`src/rtl/mem_port_arbiter.sv`:
```
// Arbiter sharing one single-ported, variable-latency memory between an instruction-fetch
// port and a load/store port, with data priority, a fetch starvation guard and a transfer timeout.
module mem_port_arbiter #(
    parameter int ADDR_W       = 32,
    parameter int DATA_W       = 32,
    parameter int MAX_D_STREAK = 4,
    parameter int TIMEOUT      = 64
) (
    input  logic              clk,
    input  logic              rst_n,

    input  logic              i_req,
    input  logic [ADDR_W-1:0] i_addr,
    output logic [DATA_W-1:0] i_rdata,
    output logic              i_ack,

    input  logic              d_req,
    input  logic              d_we,
    input  logic [ADDR_W-1:0] d_addr,
    input  logic [DATA_W-1:0] d_wdata,
    input  logic [2:0]        d_type,
    output logic [DATA_W-1:0] d_rdata,
    output logic              d_ack,

    output logic              m_req,
    output logic              m_we,
    output logic [ADDR_W-1:0] m_addr,
    output logic [DATA_W-1:0] m_wdata,
    output logic [2:0]        m_type,
    input  logic [DATA_W-1:0] m_rdata,
    input  logic              m_ack,

    output logic              err,
    output logic [ADDR_W-1:0] err_addr,
    input  logic              err_clr
);

    localparam int              TW         = (TIMEOUT > 2) ? $clog2(TIMEOUT) : 1;
    localparam logic [TW-1:0]   TO_LAST    = TW'(TIMEOUT - 1);
    localparam logic [3:0]      STREAK_MAX = 4'(MAX_D_STREAK);
    localparam logic [2:0]      TYPE_WORD  = 3'b010;

    typedef enum logic [1:0] {
        ST_IDLE,
        ST_BUSY_I,
        ST_BUSY_D
    } state_t;

    state_t              r_state;
    state_t              w_next_state;
    logic                w_grant_i;
    logic                w_grant_d;
    logic                w_busy;
    logic                w_timeout;
    logic                w_done;
    logic [TW-1:0]       r_tcnt;
    logic [3:0]          r_streak;
    logic                r_m_we;
    logic [ADDR_W-1:0]   r_m_addr;
    logic [DATA_W-1:0]   r_m_wdata;
    logic [2:0]          r_m_type;
    logic                r_err;
    logic [ADDR_W-1:0]   r_err_addr;

    assign w_busy    = (r_state != ST_IDLE);
    assign w_timeout = w_busy && !m_ack && (r_tcnt == TO_LAST);
    assign w_done    = w_busy && (m_ack || w_timeout);

    // NOTE: every signal gets a default before the case so no path leaves it unassigned (no latch).
    always_comb begin
        w_next_state = r_state;
        w_grant_i    = 1'b0;
        w_grant_d    = 1'b0;
        case (r_state)
            ST_IDLE: begin
                // Data wins unless fetch has already waited out the whole allowed streak.
                if (d_req && (!i_req || (r_streak != STREAK_MAX))) begin
                    w_grant_d    = 1'b1;
                    w_next_state = ST_BUSY_D;
                end else if (i_req) begin
                    w_grant_i    = 1'b1;
                    w_next_state = ST_BUSY_I;
                end
            end
            ST_BUSY_I, ST_BUSY_D: begin
                if (w_done) begin
                    w_next_state = ST_IDLE;
                end
            end
            default: w_next_state = ST_IDLE;
        endcase
    end

    // NOTE: sequential state uses non-blocking assignments so all registers update from pre-edge values.
    always_ff @(posedge clk or negedge rst_n) begin
        if (!rst_n) begin
            r_state <= ST_IDLE;
        end else begin
            r_state <= w_next_state;
        end
    end

    always_ff @(posedge clk or negedge rst_n) begin
        if (!rst_n) begin
            r_m_we    <= 1'b0;
            r_m_addr  <= '0;
            r_m_wdata <= '0;
            r_m_type  <= '0;
        end else if (w_grant_d) begin
            r_m_we    <= d_we;
            r_m_addr  <= d_addr;
            r_m_wdata <= d_wdata;
            r_m_type  <= d_type;
        end else if (w_grant_i) begin
            r_m_we    <= 1'b0;
            r_m_addr  <= i_addr;
            r_m_wdata <= '0;
            r_m_type  <= TYPE_WORD;
        end
    end

    always_ff @(posedge clk or negedge rst_n) begin
        if (!rst_n) begin
            r_streak <= '0;
        end else if (w_grant_d) begin
            if (!i_req) begin
                r_streak <= '0;
            end else if (r_streak != STREAK_MAX) begin
                r_streak <= r_streak + 4'd1;
            end
        end else if (w_grant_i) begin
            r_streak <= '0;
        end
    end

    always_ff @(posedge clk or negedge rst_n) begin
        if (!rst_n) begin
            r_tcnt <= '0;
        end else if (w_grant_d || w_grant_i) begin
            r_tcnt <= '0;
        end else if (w_busy && !m_ack) begin
            r_tcnt <= r_tcnt + TW'(1);
        end
    end

    // A timeout beats a simultaneous clear; the address is only recaptured when err is not held.
    always_ff @(posedge clk or negedge rst_n) begin
        if (!rst_n) begin
            r_err      <= 1'b0;
            r_err_addr <= '0;
        end else if (w_timeout) begin
            r_err <= 1'b1;
            if (!r_err || err_clr) begin
                r_err_addr <= r_m_addr;
            end
        end else if (err_clr) begin
            r_err      <= 1'b0;
            r_err_addr <= '0;
        end
    end

    assign m_req    = w_busy;
    assign m_we     = r_m_we;
    assign m_addr   = r_m_addr;
    assign m_wdata  = r_m_wdata;
    assign m_type   = r_m_type;
    assign err      = r_err;
    assign err_addr = r_err_addr;

    assign i_ack   = (r_state == ST_BUSY_I) && w_done;
    assign d_ack   = (r_state == ST_BUSY_D) && w_done;
    assign i_rdata = ((r_state == ST_BUSY_I) && m_ack) ? m_rdata : '0;
    assign d_rdata = ((r_state == ST_BUSY_D) && m_ack) ? m_rdata : '0;

endmodule

```
`config.mk`:
```
export PLATFORM = asap7
export DESIGN_NAME = mem_port_arbiter
export DESIGN_NICKNAME = d
export VERILOG_FILES = /design/src/rtl/mem_port_arbiter.sv
export SDC_FILE = /design/constraint.sdc
export NUM_CORES = 1
export LEC_CHECK = 0
export ABC_CLOCK_PERIOD_IN_PS = 415
export BUFFER_PORTS_ARGS = -buffer_cell BUFx2_ASAP7_75t_R
export CORE_ASPECT_RATIO = 1.2
export CORE_UTILIZATION = 54
export CORNER = TC
export CTS_BUF_LIST = BUFx4_ASAP7_75t_R
export CTS_CLUSTER_DIAMETER = 5
export DETAILED_ROUTE_END_ITERATION = 6
export HOLD_SLACK_MARGIN = 3.0
export MAX_ROUTING_LAYER = M5
export PLACE_DENSITY = 0.91
export SYNTH_ARGS = -nofsm -noshare
export SYNTH_HDL_FRONTEND = slang
export SYNTH_SLANG_ARGS = --single-unit
```
`constraint.sdc`:
```
# times in ps, capacitances in fF
create_clock -name clk -period 415 [get_ports clk]
set_input_delay 83 -clock clk [delete_from_list [all_inputs] [get_ports clk]]
set_output_delay 83 -clock clk [all_outputs]
set_load 3 [all_outputs]
```
# Word level (Yosys, flattened, before mapping)
# Cells that the tools add are included.
dict set report word_totals {
  register_bits 113
  inputBits 138
  output_inout_bits 168
}
dict set report op_classes {
  add_sub_neg 2
  eq_ne 8
  n_mux 30
  n_reduce_logical 24
}
# op count
set ops {}
lappend ops {{2-to-1 mux 32 bit} 9}
lappend ops {{2-to-1 mux 4 bit} 4}
lappend ops {{2-to-1 mux 6 bit} 2}
lappend ops {{2-to-1 mux 1 bit} 9}
lappend ops {{logical AND 1 bit} 8}
lappend ops {{nonzero test 2 bit} 4}
lappend ops {{adder 6 x 1 -> 6 bit (second input constant)} 1}
lappend ops {{== test 6 bit (second input constant)} 1}
lappend ops {{2-to-1 mux 2 bit} 3}
lappend ops {{2-to-1 mux 3 bit} 2}
lappend ops {{AND reduction 2 bit} 3}
lappend ops {{adder 4 x 1 -> 4 bit (second input constant)} 1}
lappend ops {{logical OR 1 bit} 4}
lappend ops {{!= test 4 x 3 -> 1 bit (second input constant)} 1}
lappend ops {{case mux 2 bit (2 select lines)} 1}
lappend ops {{zero test 1 bit} 3}
lappend ops {{!= test 3 x 2 -> 1 bit (second input constant)} 1}
lappend ops {{!= test 3 bit (second input constant)} 1}
lappend ops {{== test 2 x 1 -> 1 bit (second input constant)} 1}
lappend ops {{== test 2 bit (second input constant)} 1}
lappend ops {{zero test 2 bit} 1}
lappend ops {{!= test 2 x 1 -> 1 bit (second input constant)} 1}
lappend ops {{!= test 2 bit (second input constant)} 1}
lappend ops {{OR reduction 2 bit} 1}

# Depth between registers and ports, before layout
# Gate-level depths: netlist of run 1.
dict set report logic_depth {
  ltp_word 7
  ltp_mapped 6
  depth_no_buf 4
}

# Least setup slack after synthesis of run 1
# OpenSTA, ideal clock, no wires.
dict set report synth_path {
  path_type {input port to output port}
  start {input port m_ack}
  end {output port d_ack}
  arrival_time_ps 237.1
  t_required_ps 332.0
  setup_slack_ps 94.9
  stages 6
  n_path_buf 2
  cell_sequence {AO211x2 -> OR4x1 -> BUFx6f -> BUFx6f -> INVx1 -> OA21x2}
}
dict set report synth_via {
  elab_chain_len 6
}
# element line_no
set synth_rtl {}
lappend synth_rtl {{from (decl)} 31} ;# input logic m_ack,
lappend synth_rtl {{zero test 1 bit} 66} ;# assign w_timeout = w_busy && !m_ack && (r_tcnt == TO_LAST);
lappend synth_rtl {{logical AND 1 bit (2 in a row)} 66}
lappend synth_rtl {{logical OR 1 bit (*)} 67} ;# assign w_done = w_busy && (m_ack || w_timeout);
lappend synth_rtl {{logical AND 1 bit (*)} 67}
lappend synth_rtl {{logical AND 1 bit (*)} 171} ;# assign d_ack = (r_state == ST_BUSY_D) && w_done;
lappend synth_rtl {{to (decl)} 23} ;# output logic d_ack,
# Every way passes the cells marked *; elsewhere a longest branch is shown, timed or not.

# Worst setup path in the final report of run 1
dict set report layout_path {
  start {register r_state[0]}
  end {output port i_rdata[1]}
}
dict set report layout_via {
  elab_chain_len 3
}
# element line_no
set layout_rtl {}
lappend layout_rtl {{from (decl)} 49} ;# state_t r_state;
lappend layout_rtl {{from (signal assigned)} 99} ;# r_state <= w_next_state;
lappend layout_rtl {{== test 2 x 1 -> 1 bit} 172} ;# assign i_rdata = ((r_state == ST_BUSY_I) && m_ack) ? m_rdata : '0;
lappend layout_rtl {{logical AND 1 bit} 172}
lappend layout_rtl {{2-to-1 mux 32 bit} 172}
lappend layout_rtl {{to (decl)} 14} ;# output logic [DATA_W-1:0] i_rdata,
# Every way passes these cells.

==> metrics.md, run 1 <==
| Metric | Value |
|---|---|
| Status | finished clean |
| WP data arrival | 307 ps |
| Worst-margin pin slew | 187 ps |
| Maxcap violations | 0 |
| Area Growth Syn to Fin | 35.3% |
| Gate power share | 0.513 |
| First-pass GRT wire length | roughly 3500 µm |
| Port Buf Inserts | between 300 and 400 |
| H-tree depth | 4 |
| Reg power frac | 0.334 |
| Kind of critical path | reg -> out |
| Leak | approximately 87 nW |
| IO Pins | 306 |
| Pin count of the biggest net entering global routing | approximately 110 |
| Headroom to the max-slew limit | 0.415 |
| Fraction of layout cells with a size suffix above 1 | 0.526 |
| Starting Density | 0.555 |
| Seq cells post-synth | 113 |
| # fillers | about 800 |
| Setup Skew | 5.60 ps |
| Cells after synthesis | between 500 and 600 |
| Synthesis Warnings | 1 |
| Hold crit path type | in -> async |
| Placer Congestion | 0.644 |
| Vias per cell | approximately 6.6 |
| Syn Std Cell Area | 85.7 µm² |
| PD cells | roughly 12000 nW/µm² |
| Synthesized area per cell | 0.147 µm² |
| Die Span X | about 14 µm |
| Max VDD drop | 3.42 mV |
| Finished Layout Cells | between 1000 and 1500 |
| Clock Path Buffers | 2 |
| CTS Buf Count | 17 |
| Nets | 1124 |
| Drt pass-1 iters | 4 |
| Crit path capture type | primary output |
| Die Ht | 15.8 µm |
| Final WL | about 2300 µm |
| RSZ-0062 raised after global routing | false |
| Max Clk Rate | roughly 2600 MHz |
| Sequential share of the synthesized area | 0.500 |
| Starting DRT DRC Count | ~210 |
| Root Driver | BUFx4 |
| DR vias | between 7000 and 8000 |
| Detail Route Antenna Nets | 0 |
| # clock sinks | between 100 and 150 |
| Post-synth ARST share | 1.00 |
| Startpoint Class | flip-flop |
| Hold Vio Cnt, Final | 0 |
| Drt drc | 0 |
| Vias in the first global route | roughly 7000 |
| Switching share of power | 0.420 |
| Setup violators final | 0 |
| Total grt overflow | 0 |
| Clock group share of total power | 0.153 |
| Cells after DPL | about 1100 |
| Final Slew Violations | 0 |
| Data required, critical path | roughly 330 ps |
| Worst Path Max Fanout | 32 |
| Switching power | roughly 0.58 mW |
| Die ar. | roughly 210 µm² |
| All-Layer GR Usage | 0.170 |
| Antenna diode instance count | 0 |
| Setup TNS | 0 ps |
| Wire per inst | 2.08 µm |
| Min Tclk post-route | just under 400 ps |
| CTS tree | done |
| Clock latency on the worst-skew pair | 74 ps |
| Clock transition at path regs | ~22 ps |
| Rows | 50 |
| Dpl hpwl | between 1500 and 2000 µm |
| Netlist cell types | 27 |
| Ys flop type | DFFASRHQNx1 |
| R2R depth | 6 |
| Period utilization | 0.940 |
| P_int | 0.798 mW |
| Core area | approximately 150 µm² |
[Yosys cell counts (2+ instances only)]
cell type,count,share of area
NAND2x1,3,0.0031
BUFx2,38,0.032
OR2x2,2,0.0020
OAI21x1,3,0.0041
AO22x1,4,0.0061
AO21x1,38,0.039
AND2x2,68,0.069
DFFASRHQNx1,113,0.50
INVx1,111,0.057
OA21x2,37,0.044
OA22x2,32,0.054
AOI21x1,33,0.045
AO22x2,28,0.048
OR3x1,5,0.0051
BUFx6f,7,0.012
BUFx3,4,0.0041
AO32x1,38,0.052
NOR2x1,2,0.0020
AND3x1,9,0.0092
AND4x1,2,0.0024
[cell usage in the layout (no fill, tap or decap), types with 2 or more instances in the layout]
| cell | count |
|---|---|
| BUFx2 | 304 |
| DFFASRHQNx1 | 113 |
| TIEHIx1 | 113 |
| INVx1 | 111 |
| AND2x2 | 68 |
| AO21x1 | 38 |
| AO32x1 | 38 |
| OA21x2 | 37 |
| AOI21x1 | 33 |
| OA22x2 | 32 |
| AO22x2 | 28 |
| BUFx4 | 18 |
| BUFx3 | 12 |
| INVx2 | 9 |
| AND3x1 | 8 |
| OR3x1 | 5 |
| AO22x1 | 4 |
| OAI21x1 | 3 |
| NAND2x1 | 3 |
| INVx3 | 3 |
| BUFx6f | 3 |
| AND4x1 | 2 |
| OR2x2 | 2 |
| NOR2x1 | 2 |
| INVx4 | 2 |
[through the flow]
step | area, µm² | power [mW] | util | hold slack, ps | worst slack (ps)
2_1_floorplan | 90.6 | 0.970 | - | 56.0 | 94.9
3_3_place_gp | 113 | 1.16 | 0.733 | 56.3 | 80.9
3_5_place_dp | 113 | 1.17 | 0.733 | 57.4 | 76.6
4_1_cts | 116 | 1.38 | 0.751 | 27.8 | 15.6
5_1_grt | 116 | 1.42 | 0.751 | 22.2 | 11.1
6_report | 116 | 1.38 | 0.751 | 24.1 | 25.0
[flip-flops by register name (all words and copies together) (netlist names)]
register and flops:
m_addr 32, err 1, err_addr 32, m_wdata 32, m_we 1, m_type 3, r_tcnt 6, r_streak 4
r_state 2
[worst paths after layout]
path	start	end	slack, ps
min	rst_n	m_addr[6]$_DFFE_PN0P_	24
max reg2reg	r_state[1]$_DFFE_PN0P_	err_addr[10]$_DFFE_PN0P_	99
min reg2reg	m_addr[27]$_DFFE_PN0P_	err_addr[27]$_DFFE_PN0P_	54
max	r_state[0]$_DFFE_PN0P_	i_rdata[1]	25
max in group asynchronous	rst_n	m_wdata[14]$_DFFE_PN0P_	323
min in group clk	d_wdata[23]	m_wdata[23]$_DFFE_PN0P_	30
[area by class of cell]
class,instances,area [µm²],share of cell area
inverters,111,4.86,0.0418
flip-flops and latches,113,42.8,0.369
tie cells,113,4.94,0.0426
multi-input cells,310,33.9,0.292
clock buffers,18,1.84,0.0158
clock inverters,14,0.919,0.00792
well taps,100,2.92,0.0251
repair buffers,320,23.9,0.206
[power groups by stage]
stage / Clock [mW] / Sequential (mW) / Combinational [mW]
global route: 0.223 / 0.465 / 0.734
detailed placement: 0 / 0.467 / 0.701
finish: 0.211 / 0.460 / 0.706
CTS: 0.212 / 0.460 / 0.705
global placement: 0 / 0.465 / 0.696
floorplan: 0 / 0.456 / 0.514
[worst max-delay path, stage by stage (launching register included)]
cell and delay, ps:
DFFASRHQNx1 78, INVx1 20, AND3x1 29, BUFx3 43
AND2x2 32, BUFx2 23
[per-layer routing]
layer / wire length [µm] / up-vias / share of wire / track usage
M6: 0 / 0 / 0 / -
M3: 996 / 745 / 0.44 / 0.233
M5: 200 / 0 / 0.088 / 0.0674
M7: 0 / - / 0 / -
M1: - / 2672 / - / -
M2: 704 / 3675 / 0.31 / 0.276
M4: 379 / 208 / 0.17 / 0.0745
[what timing repair did]
| action | 4_1_cts | 5_1_grt |
|---|---|---|
| resized for setup | 0 | 1 |
| hold buffers | 0 | 0 |
| setup buffers | 0 | 0 |
| setup endpoints to repair | 0 | 2 |
[cells by family after synthesis]
logic type      Yosys count  share of synthesized area
buf+inv                 160                      0.105
simple gates             94                     0.0974
xor+xnor                  1                    0.00187
flops                   113                      0.500
other cells               1                   0.000510
compound gates          215                      0.296
No activity file was read; power rests on OpenSTA's default activity.
==> run 2: changes to the inputs <==
--- a/config.mk
+++ b/config.mk
@@ -7,8 +7,10 @@
 export LEC_CHECK = 0
 export ABC_CLOCK_PERIOD_IN_PS = 415
 export BUFFER_PORTS_ARGS = -buffer_cell BUFx2_ASAP7_75t_R
+export CELL_PAD_IN_SITES_DETAIL_PLACEMENT = 0
+export CELL_PAD_IN_SITES_GLOBAL_PLACEMENT = 1
 export CORE_ASPECT_RATIO = 1.2
-export CORE_UTILIZATION = 54
+export CORE_UTILIZATION = 41
 export CORNER = TC
 export CTS_BUF_LIST = BUFx4_ASAP7_75t_R
 export CTS_CLUSTER_DIAMETER = 5
==> run 2 against run 1 <==
  * Sequential share of layout area down 0.21 points
  * Critical path type unchanged
  * Clock skew down 0.73 ps
  * Worst hold slack got worse by 6.8 ps
  * Total power is 0.93% higher
  * Clock power grew 7%
  * Sequential cell count unchanged
  * Core utilization fell by 18 points
  * Register-to-register slack gained 9 ps
  * Die area rose by 27%
  * Setup slack worse by 2.4 ps
  * Cell count rose by 1.5%
==> metrics.md, run 2 (synthesized netlist as in run 1, its figures left out) <==
| Metric | Value |
|---|---|
| Die ar. | 271 µm² (+27%) |
| IO Pins | 306 (unchanged) |
| Setup TNS | 0 ps (unchanged) |
| CP max stage delay | 73 ps (-5 ps) |
| Drt pass-1 iters | 4 (unchanged) |
| RSZ-0062 raised after global routing | false |
| Placer Congestion | 0.615 (-4.4%) |
| Kind of critical path | reg -> out |
| Pin count of the biggest net entering global routing | 80 (-30%) |
| Fin area | 117 µm² (+0.57%) |
| CTS tree | done |
| R2r setup slk | 108 ps (+9 ps) |
| Worst-margin pin slew | 171 ps (-15.7 ps) |
| R2R depth | 6 (unchanged) |
| Fraction of layout cells with a size suffix above 1 | 0.525 (-0.00100) |
| Commonest non-fill, non-tap cell in the layout | BUFx2 |
| Period utilization | 0.946 (+0.00588) |
| Final WL | 2370 µm (+3.9%) |
| RR Endpoint | err_addr[11]$_DFFE_PN0P_ |
| Final Slew Violations | 0 (unchanged) |
| Worst Path Max Fanout | 42 (+31%) |
| Reg-to-Reg Start | r_state[0]$_DFFE_PN0P_ |
| Starting Density | 0.417 (-0.138) |
| Die Span X | 15.2 µm (+13%) |
| # clock sinks | 113 (unchanged) |
| Setup violators final | 0 (unchanged) |
| WL M3 | 1090 µm (+9.0%) |
| Port Buf Inserts | 305 (unchanged) |
| Vias per cell | 6.50 (-2.2%) |
| Status | finished clean |
| Core area | 205 µm² (+33%) |
| Die Ht | 17.8 µm (+13%) |
| Hold-fix buffers, CTS | 0 (unchanged) |
| CP Cell Sequence | AND2x2 > BUFx3 > INVx1 > BUFx2 |
| Min Tclk post-route | 392 ps (+2.44 ps) |
| WP data arrival | 309 ps (+2 ps) |
| Vias in the first global route | 6810 (-3.2%) |
| Clock transition at path regs | 22 ps (about the same) |
| Total grt overflow | 0 (unchanged) |
| Area Growth Syn to Fin | 36.1% |
| Hold Vio Cnt, Final | 0 (unchanged) |
| Clock Path Buffers | 2 (unchanged) |
| Drt drc | 0 (unchanged) |
| Cell Area, Placed | 114 µm² (+0.41%) |
| Finished Layout Cells | 1115 (+1.5%) |
| Most frequent cells in the layout | BUFx2, DFFASRHQNx1, TIEHIx1 |
| Hold crit path type | in -> async |
| Max VDD drop | 2.87 mV (-16%) |
| Startpoint Class | flip-flop |
| # fillers | 1181 (+47%) |
| Post-CTS setup buffer count | 0 (unchanged) |
| Clock latency on the worst-skew pair | 73 ps (about the same) |
| Cells after DPL | 1083 (+1.5%) |
| Rows | 58 (+16%) |
| Wire per inst | 2.13 µm (+2.5%) |
| Setup Skew | 4.86 ps (-0.734 ps) |
| First-pass GRT wire length | 3560 µm (+2.1%) |
| Antenna diode instance count | 0 (unchanged) |
| H-tree depth | 4 (unchanged) |
| Headroom to the max-slew limit | 0.465 (+0.0492) |
| Starting DRT DRC Count | 211 (+2.9%) |
| Crit path capture type | primary output |
| Dpl hpwl | 1780 µm (+2.8%) |
| Hold Slack | 17.4 ps (-6.76 ps) |
| Maxcap violations | 0 (unchanged) |
| Data required, critical path | 332 ps (about the same) |
| CP max stage cell | DFFASRHQNx1 |
| PD cells | 11900 nW/µm² (+0.36%) |
| M2 wire length | 781 µm (+11%) |
| M4 WL | 260 µm (-31%) |
| Root Driver | BUFx4 |
| Post-cts sizing count | 0 (unchanged) |
| Leak | 87.8 nW (+0.43%) |
| Detail Route Antenna Nets | 0 (unchanged) |
| CTS Buf Count | 17 (unchanged) |
| DR vias | 7243 (-0.78%) |
| Nets | 1124 (unchanged) |
| All-Layer GR Usage | 0.136 (-0.0339) |
| Max Clk Rate | 2550 MHz (-0.62%) |
## run 2: worst max path at each step
stage	startpoint	end	slack (ps)	depth (start not counted)
after global routing	r_state[0]$_DFFE_PN0P_	m_req	1	4
after floorplan	m_ack	d_ack	95	6
after detailed placement	m_ack	err_addr[8]$_DFFE_PN0P_	81	7
after global placement	m_ack	err_addr[8]$_DFFE_PN0P_	82	7
after CTS	r_state[0]$_DFFE_PN0P_	m_req	18	4
final	r_state[0]$_DFFE_PN0P_	m_req	23	4
## run 2: area by class of cell
| type | count | area, µm² | share of cell area |
|---|---|---|---|
| Timing Repair Buffer | 320 | 23.9 | 0.204 |
| Clock inverter | 14 | 1.12 | 0.00962 |
| Clock buffer | 18 | 1.84 | 0.0157 |
| Tap cell | 116 | 3.38 | 0.0290 |
| Inverter | 111 | 4.86 | 0.0416 |
| Multi-Input combinational cell | 310 | 33.9 | 0.290 |
| Tie cell | 113 | 4.94 | 0.0424 |
| Sequential cell | 113 | 42.8 | 0.367 |
## run 2: routing by layer
| metal | vias to the layer above | part of all wire | GRT usage |
|---|---|---|---|
| M1 | 2672 | - | - |
| M2 | 3753 | 0.33 | 0.215 |
| M3 | 581 | 0.46 | 0.192 |
| M4 | 237 | 0.11 | 0.0434 |
| M5 | 0 | 0.10 | 0.0703 |
| M6 | 0 | 0 | - |
| M7 | - | 0 | - |
## run 2: critical path: cells and delay by family (launching register included)
kind,cells,cell delay [ps]
buffers and inverters,3,120
DFF,1,73
and+or+nand+nor,1,36
## run 2: per-stage QoR
step	util	setup WS, ps	power [mW]
5_1_grt	0.568	1.44	1.44
3_5_place_dp	0.553	81.2	1.17
6_report	0.568	22.5	1.39
4_1_cts	0.568	17.7	1.40
3_3_place_gp	0.553	82.1	1.17
2_1_floorplan	-	94.9	0.970
## run 2: report_power, final
part / switching (mW) / internal (mW)
registers: 0.0590 / 0.397
clock network: 0.134 / 0.0911
logic: 0.394 / 0.313
total: 0.588 / 0.801
==> run 3: changes to the inputs <==
==> config.mk (replaced) <==
export PLATFORM = asap7
export DESIGN_NAME = mem_port_arbiter
export DESIGN_NICKNAME = d
export VERILOG_FILES = /design/src/rtl/mem_port_arbiter.sv
export SDC_FILE = /design/constraint.sdc
export NUM_CORES = 1
export LEC_CHECK = 0
export ABC_CLOCK_PERIOD_IN_PS = 440
export BUFFER_PORTS_ARGS = -buffer_cell BUFx2_ASAP7_75t_R
export CELL_PAD_IN_SITES_DETAIL_PLACEMENT = 0
export CELL_PAD_IN_SITES_GLOBAL_PLACEMENT = 1
export CORE_ASPECT_RATIO = 1.2
export CORE_UTILIZATION = 38
export CORNER = TC
export CTS_BUF_LIST = BUFx4_ASAP7_75t_R
export CTS_CLUSTER_DIAMETER = 5
export DETAILED_ROUTE_END_ITERATION = 6
export HOLD_SLACK_MARGIN = 3.0
export MAX_ROUTING_LAYER = M5
export PLACE_DENSITY = 0.85
export SYNTH_ARGS = -nofsm -noshare
export SYNTH_HDL_FRONTEND = slang
export SYNTH_SLANG_ARGS = --single-unit
export TNS_END_PERCENT = 30
==> constraint.sdc (replaced) <==
# times in ps, capacitances in fF
create_clock -name clk -period 440 [get_ports clk]
set_input_delay 88 -clock clk [delete_from_list [all_inputs] [get_ports clk]]
set_output_delay 88 -clock clk [all_outputs]
set_load 3 [all_outputs]
==> run 3 against run 2 <==
  * Non-clock buffer count is 2 lower
  * Sequential cell count is the same
  * Critical path type unchanged
  * Total power shrank 6.6%
  * Largest cell class unchanged
  * Global-route usage is 0.81 points lower
==> metrics.md, run 3 (synthesized netlist as in run 1, its figures left out) <==
| Metric | Value |
|---|---|
| Status | finished clean |
| Switching share of power | 0.421 (-0.00178) |
| Pre-CTS setup slack | 66.0 ps (-15.3 ps) |
| Core area | 221 µm² (+7.7%) |
| Headroom to the max-slew limit | 0.433 (-0.0318) |
| Gate power share | 0.512 (+0.003) |
| Pwr Total | 1.30 mW (-6.6%) |
| Hold Vio Cnt, Final | 0 (unchanged) |
| Switching power | 0.546 mW (-7.0%) |
| Startpoint Class | flip-flop |
| Final WL | 2380 µm (+0.46%) |
| Clock Path Buffers | 2 (unchanged) |
| Post-cts sizing count | 0 (unchanged) |
| H-tree depth | 4 (unchanged) |
| Vias per cell | 6.52 (+0.33%) |
| Drt pass-1 iters | 4 (unchanged) |
| Vias in the first global route | 6810 (unchanged) |
| Root Driver | BUFx4 |
| Starting Density | 0.387 (-0.0299) |
| P_int | 0.751 mW (-6.3%) |
| Clock group share of total power | 0.156 (-0.006) |
| Commonest non-fill, non-tap cell in the layout | BUFx2 |
| Port Buf Inserts | 305 (unchanged) |
| CTS Buf Count | 17 (unchanged) |
| R2R depth | 5 (-1) |
| Die Ht | 18.5 µm (+3.4%) |
| Worst Path Max Fanout | 32 (-24%) |
| Crit path to | i_rdata[30] |
| Post-CTS setup buffer count | 0 (unchanged) |
| IO Pins | 306 (unchanged) |
| CP Depth | 5 (+1) |
| Starting DRT DRC Count | 221 (+4.7%) |
| R2r setup slk | 91 ps (-16 ps) |
| Cell Area, Placed | 113 µm² (-0.26%) |
| WP data arrival | 300 ps (-9 ps) |
| Crit path buffers/inverters | 3 (unchanged) |
| RR Endpoint | err_addr[12]$_DFFE_PN0P_ |
| CP max stage cell | DFFASRHQNx1 |
| Area Growth Syn to Fin | 35.5% |
| Worst-margin pin slew | 182 ps (+10.2 ps) |
| Pin count of the biggest net entering global routing | 50 (-38%) |
| Hold crit path type | in -> async |
| PD cells | 11200 nW/µm² (-6.2%) |
| Leak | 86.5 nW (-1.4%) |
| Reg-to-Reg Start | r_state[1]$_DFFE_PN0P_ |
| Antenna diode instance count | 0 (unchanged) |
| CP delay by family, top | buffers and inverters |
| Nets | 1122 (-0.18%) |
| RSZ-0062 raised after global routing | false |
| Drt drc | 0 (unchanged) |
| CP startpoint | r_state[0]$_DFFE_PN0P_ |
| Min Tclk post-route | between 300 and 400 ps |
| Hold-fix buffers, CTS | 0 (unchanged) |
| First-pass GRT wire length | 3600 µm (+1.1%) |
| Reg power frac | 0.332 (+0.004) |
| Dpl hpwl | 1760 µm (-1.3%) |
| Cells after DPL | 1085 (+0.18%) |
| Final Slew Violations | 0 (unchanged) |
| Setup TNS | 0 ps (unchanged) |
| Hold Slack | 27.8 ps (+10.4 ps) |
| Fin area | 116 µm² (-0.45%) |
| # clock sinks | 113 (unchanged) |
| Kind of critical path | reg -> out |
| Clock latency on the worst-skew pair | 73 ps (about the same) |
| Final Util | 0.525 (-0.0430) |
| Maxcap violations | 0 (unchanged) |
| CTS tree | done |
| Data required, critical path | 352 ps (+20 ps) |
| Clock transition at path regs | 21 ps (about the same) |
| Setup violators final | 0 (unchanged) |
| CP Cell Sequence | INVx1 > AND3x1 > BUFx3 > AND2x2 > BUFx2 |
| Rows | 60 (+3.4%) |
| Fraction of layout cells with a size suffix above 1 | 0.523 (-0.00191) |
| Die ar. | 290 µm² (+6.9%) |
| DR vias | 7267 (+0.33%) |
| Total grt overflow | 0 (unchanged) |
| Placer Congestion | 0.623 (+1.3%) |
| Most frequent cells in the layout | BUFx2, DFFASRHQNx1, TIEHIx1 |
| Worst setup margin | 51.7 ps (+29.2 ps) |
| All-Layer GR Usage | 0.128 (-0.00811) |
| Wire per inst | 2.14 µm (+0.46%) |
| Setup Skew | 5.06 ps (+0.201 ps) |
| Max Clk Rate | 2580 MHz |
| Max VDD drop | 3.34 mV (+16%) |
| Finished Layout Cells | 1115 (unchanged) |
| CP max stage delay | 75 ps (+2 ps) |
| Die Span X | 15.7 µm (+3.4%) |
| Crit path capture type | primary output |
| Period utilization | 0.882 |
| Detail Route Antenna Nets | 0 (unchanged) |
-- run 3: worst min-delay path by stage --
stage / startpoint / endpoint / cells after the start
2_1_floorplan: m_addr[0]$_DFFE_PN0P_ / err_addr[0]$_DFFE_PN0P_ / 1
3_3_place_gp: m_addr[19]$_DFFE_PN0P_ / err_addr[19]$_DFFE_PN0P_ / 1
3_5_place_dp: m_addr[0]$_DFFE_PN0P_ / err_addr[0]$_DFFE_PN0P_ / 1
4_1_cts: d_wdata[29] / m_wdata[29]$_DFFE_PN0P_ / 2
5_1_grt: rst_n / err_addr[12]$_DFFE_PN0P_ / 1
6_report: rst_n / err_addr[12]$_DFFE_PN0P_ / 1
-- run 3: cell type report --
class / instances / area, µm²
clock buffer: 18 / 1.84
clock inverter: 12 / 0.889
fill: 1270 / 105
inverter: 111 / 4.86
multi-input combinational: 310 / 33.9
sequential: 113 / 42.8
tap: 120 / 3.50
tie: 113 / 4.94
timing repair buffer: 318 / 23.4
-- run 3: routing by layer --
metal  vias up  track usage  routed length [µm]
M1        2666            -                   -
M2        3780        0.217                 847
M3         583        0.175                1050
M4         238       0.0375                 245
M5           0       0.0595                 235
M6           0            -                   0
M7           -            -                   0
-- run 3: worst reg2reg max path, delay by kind of cell (launching register included) --
family / cells / stage delay, ps
AND/OR/NAND/NOR: 2 / 122
AO/OA/AOI/OAI: 2 / 84
flip-flops: 1 / 72
buffers and inverters: 1 / 49
-- run 3: power by group through the flow --
stage          Combinational (mW)  Sequential [mW]  Clock (mW)
2_1_floorplan               0.484            0.430           0
3_3_place_gp                0.667            0.437           0
3_5_place_dp                0.667            0.439           0
4_1_cts                     0.670            0.431       0.205
5_1_grt                     0.696            0.436       0.215
6_report                    0.665            0.430       0.202
